--- src/rtl/alu_ctrl_if.sv ---
// ---------------------------------------------------------------------------
// alu_ctrl_if
// Signal bundle between the ID/EX control stage and the ALU control decoder.
//
// Signals:
//   func         [5:0]  instruction function field            (master -> slave)
//   ALUOp        [1:0]  ALU operation class from main control (master -> slave)
//   Operation    [3:0]  registered ALU operation select       (slave -> master)
//   illegal_func        registered unmapped-func flag         (slave -> master)
//                       present only when ALU_CTRL_ILLEGAL_EN is defined
//
// Modports:
//   master : drives func/ALUOp, observes the decoder outputs
//   slave  : the decoder itself
// ---------------------------------------------------------------------------
interface alu_ctrl_if;
    logic [5:0] func;
    logic [1:0] ALUOp;
    logic [3:0] Operation;
`ifdef ALU_CTRL_ILLEGAL_EN
    logic       illegal_func;
`endif

`ifdef ALU_CTRL_ILLEGAL_EN
    modport master (
        output func,
        output ALUOp,
        input  Operation,
        input  illegal_func
    );

    modport slave (
        input  func,
        input  ALUOp,
        output Operation,
        output illegal_func
    );
`else
    modport master (
        output func,
        output ALUOp,
        input  Operation
    );

    modport slave (
        input  func,
        input  ALUOp,
        output Operation
    );
`endif
endinterface

--- src/rtl/alu_ctrl.sv ---
// ---------------------------------------------------------------------------
// alu_ctrl
// Registered ALU control decoder for the pipelined MIPS-style datapath.
// Combines the 2-bit ALUOp class with the 6-bit func field and registers the
// resulting 4-bit ALU operation select (one cycle of latency, no enable).
//
// Ports:
//   clk   input   rising-edge clock
//   rst   input   synchronous, active-high reset (Operation -> NOP)
//   bus   alu_ctrl_if.slave
//           bus.func       [5:0] in   instruction function field
//           bus.ALUOp      [1:0] in   ALU operation class
//           bus.Operation  [3:0] out  registered ALU operation select
//           bus.illegal_func     out  registered unmapped-func flag
//
// Optional feature macro: ALU_CTRL_ILLEGAL_EN
//   When defined, bus.illegal_func is driven: 1 when ALUOp=10 and func is not
//   a mapped R-type code, else 0; reset value 0. When undefined the flag does
//   not exist and unmapped func simply decodes to NOP.
// ---------------------------------------------------------------------------
module alu_ctrl (
    input  logic      clk,
    input  logic      rst,
    alu_ctrl_if.slave bus
);

    // ALU operation select encoding
    typedef enum logic [3:0] {
        OP_AND = 4'b0000,
        OP_OR  = 4'b0001,
        OP_ADD = 4'b0010,
        OP_XOR = 4'b0011,
        OP_SUB = 4'b0110,
        OP_SLT = 4'b0111,
        OP_LSL = 4'b1000,
        OP_LSR = 4'b1001,
        OP_ASR = 4'b1010,
        OP_NOR = 4'b1100,
        OP_NOP = 4'b1111
    } op_e;

    // ALUOp classes from main control
    typedef enum logic [1:0] {
        CLS_MEM    = 2'b00,
        CLS_BRANCH = 2'b01,
        CLS_RTYPE  = 2'b10,
        CLS_LOGIMM = 2'b11
    } cls_e;

    // R-type function codes
    localparam logic [5:0] FN_ADD = 6'b000100;
    localparam logic [5:0] FN_SUB = 6'b001101;
    localparam logic [5:0] FN_AND = 6'b001100;
    localparam logic [5:0] FN_OR  = 6'b001110;
    localparam logic [5:0] FN_XOR = 6'b001000;
    localparam logic [5:0] FN_NOR = 6'b001001;
    localparam logic [5:0] FN_SLT = 6'b000110;
    localparam logic [5:0] FN_LSL = 6'b001111;
    localparam logic [5:0] FN_LSR = 6'b001011;
    localparam logic [5:0] FN_ASR = 6'b001010;

    op_e  w_op;
    logic w_unmapped;
    op_e  r_op;

    // Combinational decode of the inputs present at the edge
    always_comb begin
        w_op       = OP_NOP;
        w_unmapped = 1'b0;
        case (cls_e'(bus.ALUOp))
            CLS_MEM:    w_op = OP_ADD;
            CLS_BRANCH: w_op = OP_SUB;
            CLS_LOGIMM: w_op = OP_OR;
            CLS_RTYPE: begin
                case (bus.func)
                    FN_ADD:  w_op = OP_ADD;
                    FN_SUB:  w_op = OP_SUB;
                    FN_AND:  w_op = OP_AND;
                    FN_OR:   w_op = OP_OR;
                    FN_XOR:  w_op = OP_XOR;
                    FN_NOR:  w_op = OP_NOR;
                    FN_SLT:  w_op = OP_SLT;
                    FN_LSL:  w_op = OP_LSL;
                    FN_LSR:  w_op = OP_LSR;
                    FN_ASR:  w_op = OP_ASR;
                    default: begin
                        w_op       = OP_NOP;
                        w_unmapped = 1'b1;
                    end
                endcase
            end
            default: begin
                // Unknown class (X/Z on ALUOp): fall back to NOP
                w_op       = OP_NOP;
                w_unmapped = 1'b0;
            end
        endcase
    end

    // Reset branch is evaluated first so X/Z inputs during reset never
    // reach the register.
    always_ff @(posedge clk) begin
        if (rst) begin
            r_op <= OP_NOP;
        end else begin
            r_op <= w_op;
        end
    end

    assign bus.Operation = r_op;

`ifdef ALU_CTRL_ILLEGAL_EN
    logic r_illegal;

    always_ff @(posedge clk) begin
        if (rst) begin
            r_illegal <= 1'b0;
        end else begin
            r_illegal <= w_unmapped;
        end
    end

    assign bus.illegal_func = r_illegal;
`else
    // Flag only feeds the optional output; keep it referenced.
    logic w_unused;
    assign w_unused = w_unmapped;
`endif

endmodule

--- src/flat_wrapper.sv ---
// flat-port wrapper written by rule: the top's interface ports become plain ports
module alu_ctrl_flat 
  (clk, rst, bus_func, bus_ALUOp, bus_Operation);
  alu_ctrl_if bus_i ();
  input  logic clk;
  input  logic rst;
  input wire logic [$bits(bus_i.func)-1:0] bus_func;
  input wire logic [$bits(bus_i.ALUOp)-1:0] bus_ALUOp;
  output wire logic [$bits(bus_i.Operation)-1:0] bus_Operation;
  assign bus_i.func = bus_func;
  assign bus_i.ALUOp = bus_ALUOp;
  assign bus_Operation = bus_i.Operation;
  alu_ctrl u_core (.clk(clk), .rst(rst), .bus(bus_i));
endmodule
--- config.mk ---
export PLATFORM = asap7
export DESIGN_NAME = alu_ctrl_flat
export DESIGN_NICKNAME = d
export VERILOG_FILES = /design/src/rtl/alu_ctrl_if.sv /design/src/rtl/alu_ctrl.sv /design/src/flat_wrapper.sv
export SDC_FILE = /design/constraint.sdc
export NUM_CORES = 1
export LEC_CHECK = 0
export BUFFER_PORTS_ARGS = -buffer_cell BUFx3_ASAP7_75t_R
export CAP_MARGIN = 25
export CORE_AREA = 2 2 6.1 6.3
export CORNER = WC
export DETAILED_ROUTE_END_ITERATION = 7
export DIE_AREA = 0 0 8.1 8.3
export GPL_ROUTABILITY_DRIVEN = 0
export PLACE_DENSITY = 0.48
export SYNTH_ARGS = -nofsm -noshare
export SYNTH_HDL_FRONTEND = slang
export SYNTH_SLANG_ARGS = --single-unit
--- constraint.sdc ---
# times in ps, capacitances in fF
create_clock -name clk -period 240 [get_ports clk]
set_input_delay 24 -clock clk [delete_from_list [all_inputs] [get_ports clk]]
set_output_delay 24 -clock clk [all_outputs]
set_load 2 [all_outputs]
==> results of run 1 <==
[path summary, 6_finish.rpt]
check,startpoint,to,slack [ps]
worst max-delay path,u_core.bus.Operation[2]$_SDFF_PP1_,bus_Operation[2],50
worst min-delay path,rst,u_core.bus.Operation[0]$_SDFF_PP1_,16
[Yosys cell counts]
master / n
AO221x1: 1
OA21x2: 2
AO21x1: 5
OR4x1: 3
BUFx6f: 1
INVx1: 10
OR5x1: 1
NOR2x1: 1
AND2x2: 2
OR3x1: 1
AND2x4: 1
OA22x2: 1
NAND2x1: 1
MAJx2: 1
OR2x2: 1
DFFHQNx1: 4
AND3x1: 2
[final cells by class]
| class | count | area (sq um) |
|---|---|---|
| inverters | 10 | 0.437 |
| flip-flops and latches | 4 | 1.17 |
| clock buffers | 3 | 0.219 |
| fillers | 89 | 9.94 |
| well taps | 30 | 0.875 |
| repair buffers | 14 | 1.21 |
| multi-input cells | 23 | 2.33 |
[cells by family after synthesis]
kind of cell,after synthesis,share of synthesized area
buffers and inverters,11,0.143
DFF,4,0.286
and+or+nand+nor,13,0.311
AOI/OAI and AO/OA,9,0.229
adders and majority gates,1,0.0321
[power by group]
group	switching, mW	internal [mW]
logic	0.00554	0.00757
clock network	0.00568	0.00976
registers	0.000249	0.0166
total	0.0115	0.0339
[per-layer routing]
| layer | track usage | part of all wire | wire length (um) |
|---|---|---|---|
| M4 | 0.0174 | 0.14 | 12 |
| M7 | 0 | 0 | 0 |
| M6 | 0 | 0 | 0 |
| M5 | 0.0205 | 0.14 | 12 |
| M3 | 0.0283 | 0.38 | 33 |
| M2 | 0.0249 | 0.32 | 28 |
[through the flow]
stage               power [mW]  worst slack, ps  hold WS [ps]  cells  utilization
floorplan               0.0248             19.7          39.0     38            -
global placement        0.0305             9.20          69.4     81        0.372
detailed placement      0.0304             9.61          69.2     81        0.372
CTS                     0.0461             47.4          13.8     84        0.386
global route            0.0476             41.6          12.9     84        0.386
finish                  0.0454             50.4          15.6     84        0.386
==> metrics.txt, run 1 <==
port bufs 13; Finish-stage setup viols 0; Top Family by Delay on Critical Path flip-flops; Final Hold Vio Count 0; Final Instance Area 6.24 sq um; CP max stage delay about 71 ps; RSZ-0062 raised after global routing false; die width 8.10 um; initial core utilization 0.252; CP Launch Type register; library cells used by synthesis 17; Crit path arrival time about 170 ps; CP cell instances INVx1, BUFx3; Clock transition at path regs approximately 14 ps; Post-Syn Area per Cell ~0.11 sq um; Net Count, Synth 48; Post-DP Area roughly 6.0 sq um; GRT overflow 0; n_diodes 0; Routed WL per cell ~1.0 um; cells after synthesis 38; DRC 0; first-pass GRT wire length approximately 140 um; die area ~67 sq um; clk sink count 4; WP data required ~220 ps; Post-CTS Repair Setup Buffers 0; Worst-Margin Slew between 40 and 50 ps; Pleak around 65 nW; Die Ht slightly above 8 um; Nets between 60 and 70; CTS tree done; total CTS buffers 3; vias in the first global route 353; top cells by area, synth DFFHQNx1, AO21x1, INVx1; Crit path depth 2; crit share post-route 0.790; MaxCap Viol Count 0; vias per cell between 4 and 5; total power per unit cell area approximately 7300 mW/mm^2; Setup TNS 0 ps; Initial DRC Count 7; post-DP HPWL just over 80 um; CTS Hold Bufs 0; DRT Wirelength 87 um; number of flip-flops under the largest register name 4; Core Box Area about 16 sq um; drt first pass iters 2; # H-tree levels 1; largest net degree at the start of global routing 7; WP buf/inv 2; cts repair resizes 0; CTS max path bufs 2; VDD IR-drop max around 0.0017 V; Site Rows 15; Seq cells post-synth 4; worst hold path depth 2; commonest non-fill, non-tap cell in the layout BUFx3; Yosys top cell area share 0.286; synthesis-to-finish area growth 52.9%; Fmax approximately 5.3 GHz; status finished, final reports clean; antenna-violating nets left 0; GRT Resource Usage Total 0.0179; Synth warnings 1; Clock Root Buffer BUFx2; Pins Over Slew Limit 0; Hold Crit Class input port to register; post-synthesis sequential area ratio 0.286; Period minus WS final around 190 ps; Relative slew margins 0.866; CP max FO 1; most frequent cells in the layout BUFx3, INVx1, AO21x1; synthesized area between 4 and 5 sq um; WS Path Type register to output port; slowest stage cell, crit path DFFHQNx1; CP Capture Type output port; layout cell share with drive strength beyond 1 0.463; # IOs 14; area leader, netlist DFFHQNx1; Vias about 350
Note: power is estimated with default switching activity, not from simulation.
==> run 2, diff against run 1 <==
- PLACE_DENSITY: 0.48 -> 0.5
- clock period: 240 -> 150 ps (I/O delays scaled with it)
==> run 2 against run 1 <==
The flow now finishes with violations (negative setup slack). Global-route usage increased by 0.11 points. Flip-flop and latch count unchanged. Non-clock buffer count increased by 10. Worst setup slack got worse by 83 ps. First-iteration DRC count decreased by 29%. Largest cell class unchanged. Cell count increased by 12%. Critical path depth unchanged. Sequential power increased by 60%. Hold slack got worse by 9.6 ps. Utilization increased by 7.0 points. Clock power increased by 63%. Sequential share of layout area decreased by 2.9 points.
==> metrics.txt, run 2 (synthesized netlist as in run 1, its figures left out) <==
Relative slew margins 0.866; DRT Wirelength a little under 100 um; layout cell share with drive strength beyond 1 0.578; status finished, violations left; failing checks negative setup slack; Worst-Margin Slew approximately 43 ps; VDD IR-drop max about 0.0028 V; routed length on M2 around 35 um; DR WL M3 38 um; Initial DRC Count 5; GRT overflow 0; WL M4 about 15 um; Crit path arrival time approximately 170 ps; post-DP HPWL between 80 and 90 um; CTS tree done; Period minus WS final roughly 180 ps; MaxCap Viol Count 0; fillers 102; Core Box Area around 16 sq um; DR top layer M5; CTS max path bufs 2; antenna-violating nets left 0; Final WS setup -32.4 ps; number of flip-flops under the largest register name 4; Final Hold Vio Count 0; Post-Place Cells 91; Vias slightly below 400; Die Ht 8.30 um; # IOs 14; Switching Fraction 0.251; initial core utilization 0.252; vias per cell between 4 and 5; Psw roughly 20 uW; first-pass GRT wire length around 160 um; CTS Hold Bufs 0; Routed WL per cell 1.03 um; n_diodes 0; WP data required between 100 and 150 ps; Setup TNS -126 ps; part of the power in registers 0.341; RSZ-0062 raised after global routing true; Internal Power approximately 59 uW; Pins Over Slew Limit 0; most frequent cells in the layout BUFx2, BUFx3, INVx1; commonest non-fill, non-tap cell in the layout BUFx2; largest net degree at the start of global routing 6; DRC 0; Power, Total around 80 uW; drt first pass iters 2; Fmax between 5 and 6 GHz; vias in the first global route approximately 400; Pleak 84.4 nW; CP Capture Type output port; Clock transition at path regs between 10 and 15 ps; final std cells w/o fill 94; # H-tree levels 1; Gate power share 0.340; synthesis-to-finish area growth 80.7%; Post-Place Setup Slack -61.9 ps; clk sink count 4; total power per unit cell area 10700 mW/mm^2; crit share post-route 1.22; total CTS buffers 3; Hold Crit Class input port to register; Site Rows 15; Finish-stage setup viols 5; die area roughly 67 sq um; die width approximately 8.1 um; CP Launch Type register; port bufs 13; Clock Root Buffer BUFx2; power share of the clock group 0.319; GRT Resource Usage Total 0.0190; Nets 76; WS Path Type register to output port; CP max FO 1
-- run 2: changes by cell type in the layout (fill, tap and decap cells not counted), sizes merged --
cell	change
BUF	+10
-- run 2: layer usage --
| layer | up-vias | track usage |
|---|---|---|
| M7 | - | 0 |
| M1 | 180 | - |
| M5 | 0 | 0.0149 |
| M6 | 0 | 0 |
| M4 | 9 | 0.0186 |
| M2 | 187 | 0.0284 |
| M3 | 17 | 0.0334 |
-- run 2: power groups by stage --
stage                     logic (mW)  registers [mW]  clock network [mW]
after floorplan               0.0130          0.0274                   0
after global placement        0.0250          0.0274                   0
after detailed placement      0.0249          0.0274                   0
after CTS                     0.0263          0.0269              0.0255
after global routing          0.0282          0.0269              0.0265
final                         0.0268          0.0269              0.0251
-- run 2: path summary, 6_finish.rpt --
check / from / endpoint / cells after the start
max: u_core.bus.Operation[1]$_SDFF_PP1_ / bus_Operation[1] / 2
min: rst / u_core.bus.Operation[0]$_SDFF_PP1_ / 2
-- run 2: cell type report --
type | count | area, sq um | share of cell area
Multi-Input combinational cell | 23 | 2.33 | 0.316
Timing Repair Buffer | 24 | 2.30 | 0.312
Sequential cell | 4 | 1.17 | 0.158
Tap cell | 30 | 0.875 | 0.119
Inverter | 10 | 0.481 | 0.0652
Clock buffer | 3 | 0.219 | 0.0296
-- run 2: worst max-delay path, cell delays in order (launching register included) --
cell and delay, ps:
DFFHQNx1 72, INVx1 17, BUFx3 28
-- run 2: what timing repair did --
action | 4_1_cts | 5_1_grt
setup endpoints to repair | 6 | 5
setup buffers | 0 | 0
gates resized for setup | 5 | 2
pin swaps | 3 | 4
-- run 2: per-stage QoR --
step / hold WS [ps] / utilization / area, sq um
finish: 6.00 / 0.456 / 7.38
floorplan: 30.0 / - / 4.23
global placement: 60.6 / 0.420 / 6.79
global route: 5.62 / 0.456 / 7.38
detailed placement: 60.9 / 0.420 / 6.79
CTS: 5.66 / 0.448 / 7.25
==> run 3, diff against run 2 <==
- BUFFER_PORTS_ARGS: -buffer_cell BUFx3_ASAP7_75t_R -> -buffer_cell BUFx2_ASAP7_75t_R
==> run 3 against run 2 <==
The run still ends with negative setup slack unresolved. Cell count stayed put. Clock-buffer cell count stayed put. Maximum frequency is 0.33% lower. Critical path type unchanged. Highest routed layer unchanged.
==> metrics.txt, run 3 (synthesized netlist as in run 1, its figures left out) <==
Core Box Area approximately 16 sq um; DRT Wirelength ~100 um; GR Layer Usage M4 0.0228; DRC 0; Pleak between 70 and 80 nW; Final Instance Area 7.17 sq um; MaxCap Viol Count 0; M3 Use GR 0.0348; WP buf/inv 2; Vias roughly 390; Crit path arrival time ~170 ps; # IOs 14; Clock transition at path regs approximately 15 ps; Initial DRC Count 2; number of flip-flops under the largest register name 4; vias per cell about 4.1; CP Launch Type register; Relative slew margins 0.859; Fmax around 5.5 GHz; WP data required 135 ps; initial core utilization 0.252; Nets 76; worst hold endpoint u_core.bus.Operation[0]$_SDFF_PP1_; die width 8.10 um; WS Path Type register to output port; Period minus WS final around 180 ps; Hold WS 11.6 ps; n_diodes 0; total CTS buffers 3; Site Rows 15; antenna-violating nets left 0; hold path startpoint rst; clk sink count 4; CP Capture Type output port; crit share post-route 1.22; status finished, violations left; drt first pass iters 2; Finish-stage setup viols 5; Post-Place Setup Slack -67.8 ps; Final WS setup -33.0 ps; # H-tree levels 1; Die Ht a little over 8 um; Pins Over Slew Limit 0; GRT Resource Usage Total 0.0199; Clock Root Buffer BUFx2; port bufs 13; most frequent cells in the layout BUFx2, INVx1, BUFx3; gr busiest metal M3; CP max FO 1; post-DP HPWL roughly 90 um; CTS max path bufs 2; Hold Crit Class input port to register; Top Family by Delay on Critical Path flip-flops; commonest non-fill, non-tap cell in the layout BUFx2; Global Route M2 Usage 0.0269; VDD IR-drop max around 0.0037 V; CP max stage delay approximately 70 ps; Routed WL per cell between 1 and 1.5 um; GRT overflow 0; first-pass GRT wire length 163 um; FF/Latch Area 1.17 sq um; vias in the first global route between 400 and 500; failing checks negative setup slack; fillers 100; synthesis-to-finish area growth 75.7%; RSZ-0062 raised after global routing true; Worst-Margin Slew 45.3 ps; CTS tree done; CP cell instances INVx1, BUFx3; layout cell share with drive strength beyond 1 0.578; largest net degree at the start of global routing 6; Final Hold Vio Count 0; worst hold path depth 2; slowest stage cell, crit path DFFHQNx1; total power per unit cell area between 10000 and 15000 mW/mm^2; Util after Layout 0.443; Multi-input gate area roughly 2.3 sq um; die area 67.2 sq um; Post-DP Area approximately 6.6 sq um
## run 3: changes by cell type in the layout (fill, tap and decap cells not counted)
cell / delta
BUFx3: -6
BUFx6f: +1
BUFx2: +6
BUFx12f: -1
## run 3: timing repair
action | CTS | global route
setup endpoints to repair | 7 | 5
setup buffers | 0 | 0
hold buffers | 0 | 0
pin swaps | 4 | 1
gates resized for setup | 13 | 1
## run 3: worst max path at each step
stage / start / to / slack (ps) / cells past startpoint
after floorplan: bus_func[0] / u_core.bus.Operation[0]$_SDFF_PP1_ / -51 / 5
after global placement: bus_func[0] / u_core.bus.Operation[0]$_SDFF_PP1_ / -66 / 5
after detailed placement: bus_func[0] / u_core.bus.Operation[0]$_SDFF_PP1_ / -68 / 5
after CTS: u_core.bus.Operation[1]$_SDFF_PP1_ / bus_Operation[1] / -35 / 2
after global routing: u_core.bus.Operation[1]$_SDFF_PP1_ / bus_Operation[1] / -42 / 2
final: u_core.bus.Operation[1]$_SDFF_PP1_ / bus_Operation[1] / -33 / 2
## run 3: cell type report
| class | count | area share |
|---|---|---|
| repair buffers | 24 | 0.293 |
| clock buffers | 3 | 0.0305 |
| flip-flops and latches | 4 | 0.163 |
| inverters | 10 | 0.0671 |
| well taps | 30 | 0.122 |
| multi-input cells | 23 | 0.325 |
## run 3: power breakdown
part / leakage [nW] / total, mW / switching, mW / internal (mW)
sequential: 13.1 / 0.0269 / 0.000397 / 0.0265
clock: 2.83 / 0.0251 / 0.00950 / 0.0156
combinational: 62.7 / 0.0255 / 0.00995 / 0.0155
total: 78.7 / 0.0775 / 0.0198 / 0.0576
## run 3: layer usage
layer	wire (um)	share of wire	up-vias
M3	39	0.39	17
M2	32	0.32	183
M7	0	0	-
M1	-	-	180
M6	0	0	0
M5	10	0.10	0
M4	18	0.18	9
## run 3: through the flow
stage	TNS, ps	power [mW]	instances
2_1_floorplan	-69.7	0.0404	38
3_3_place_gp	-222	0.0505	91
3_5_place_dp	-224	0.0505	91
4_1_cts	-135	0.0780	94
5_1_grt	-156	0.0810	94
6_report	-126	0.0775	94
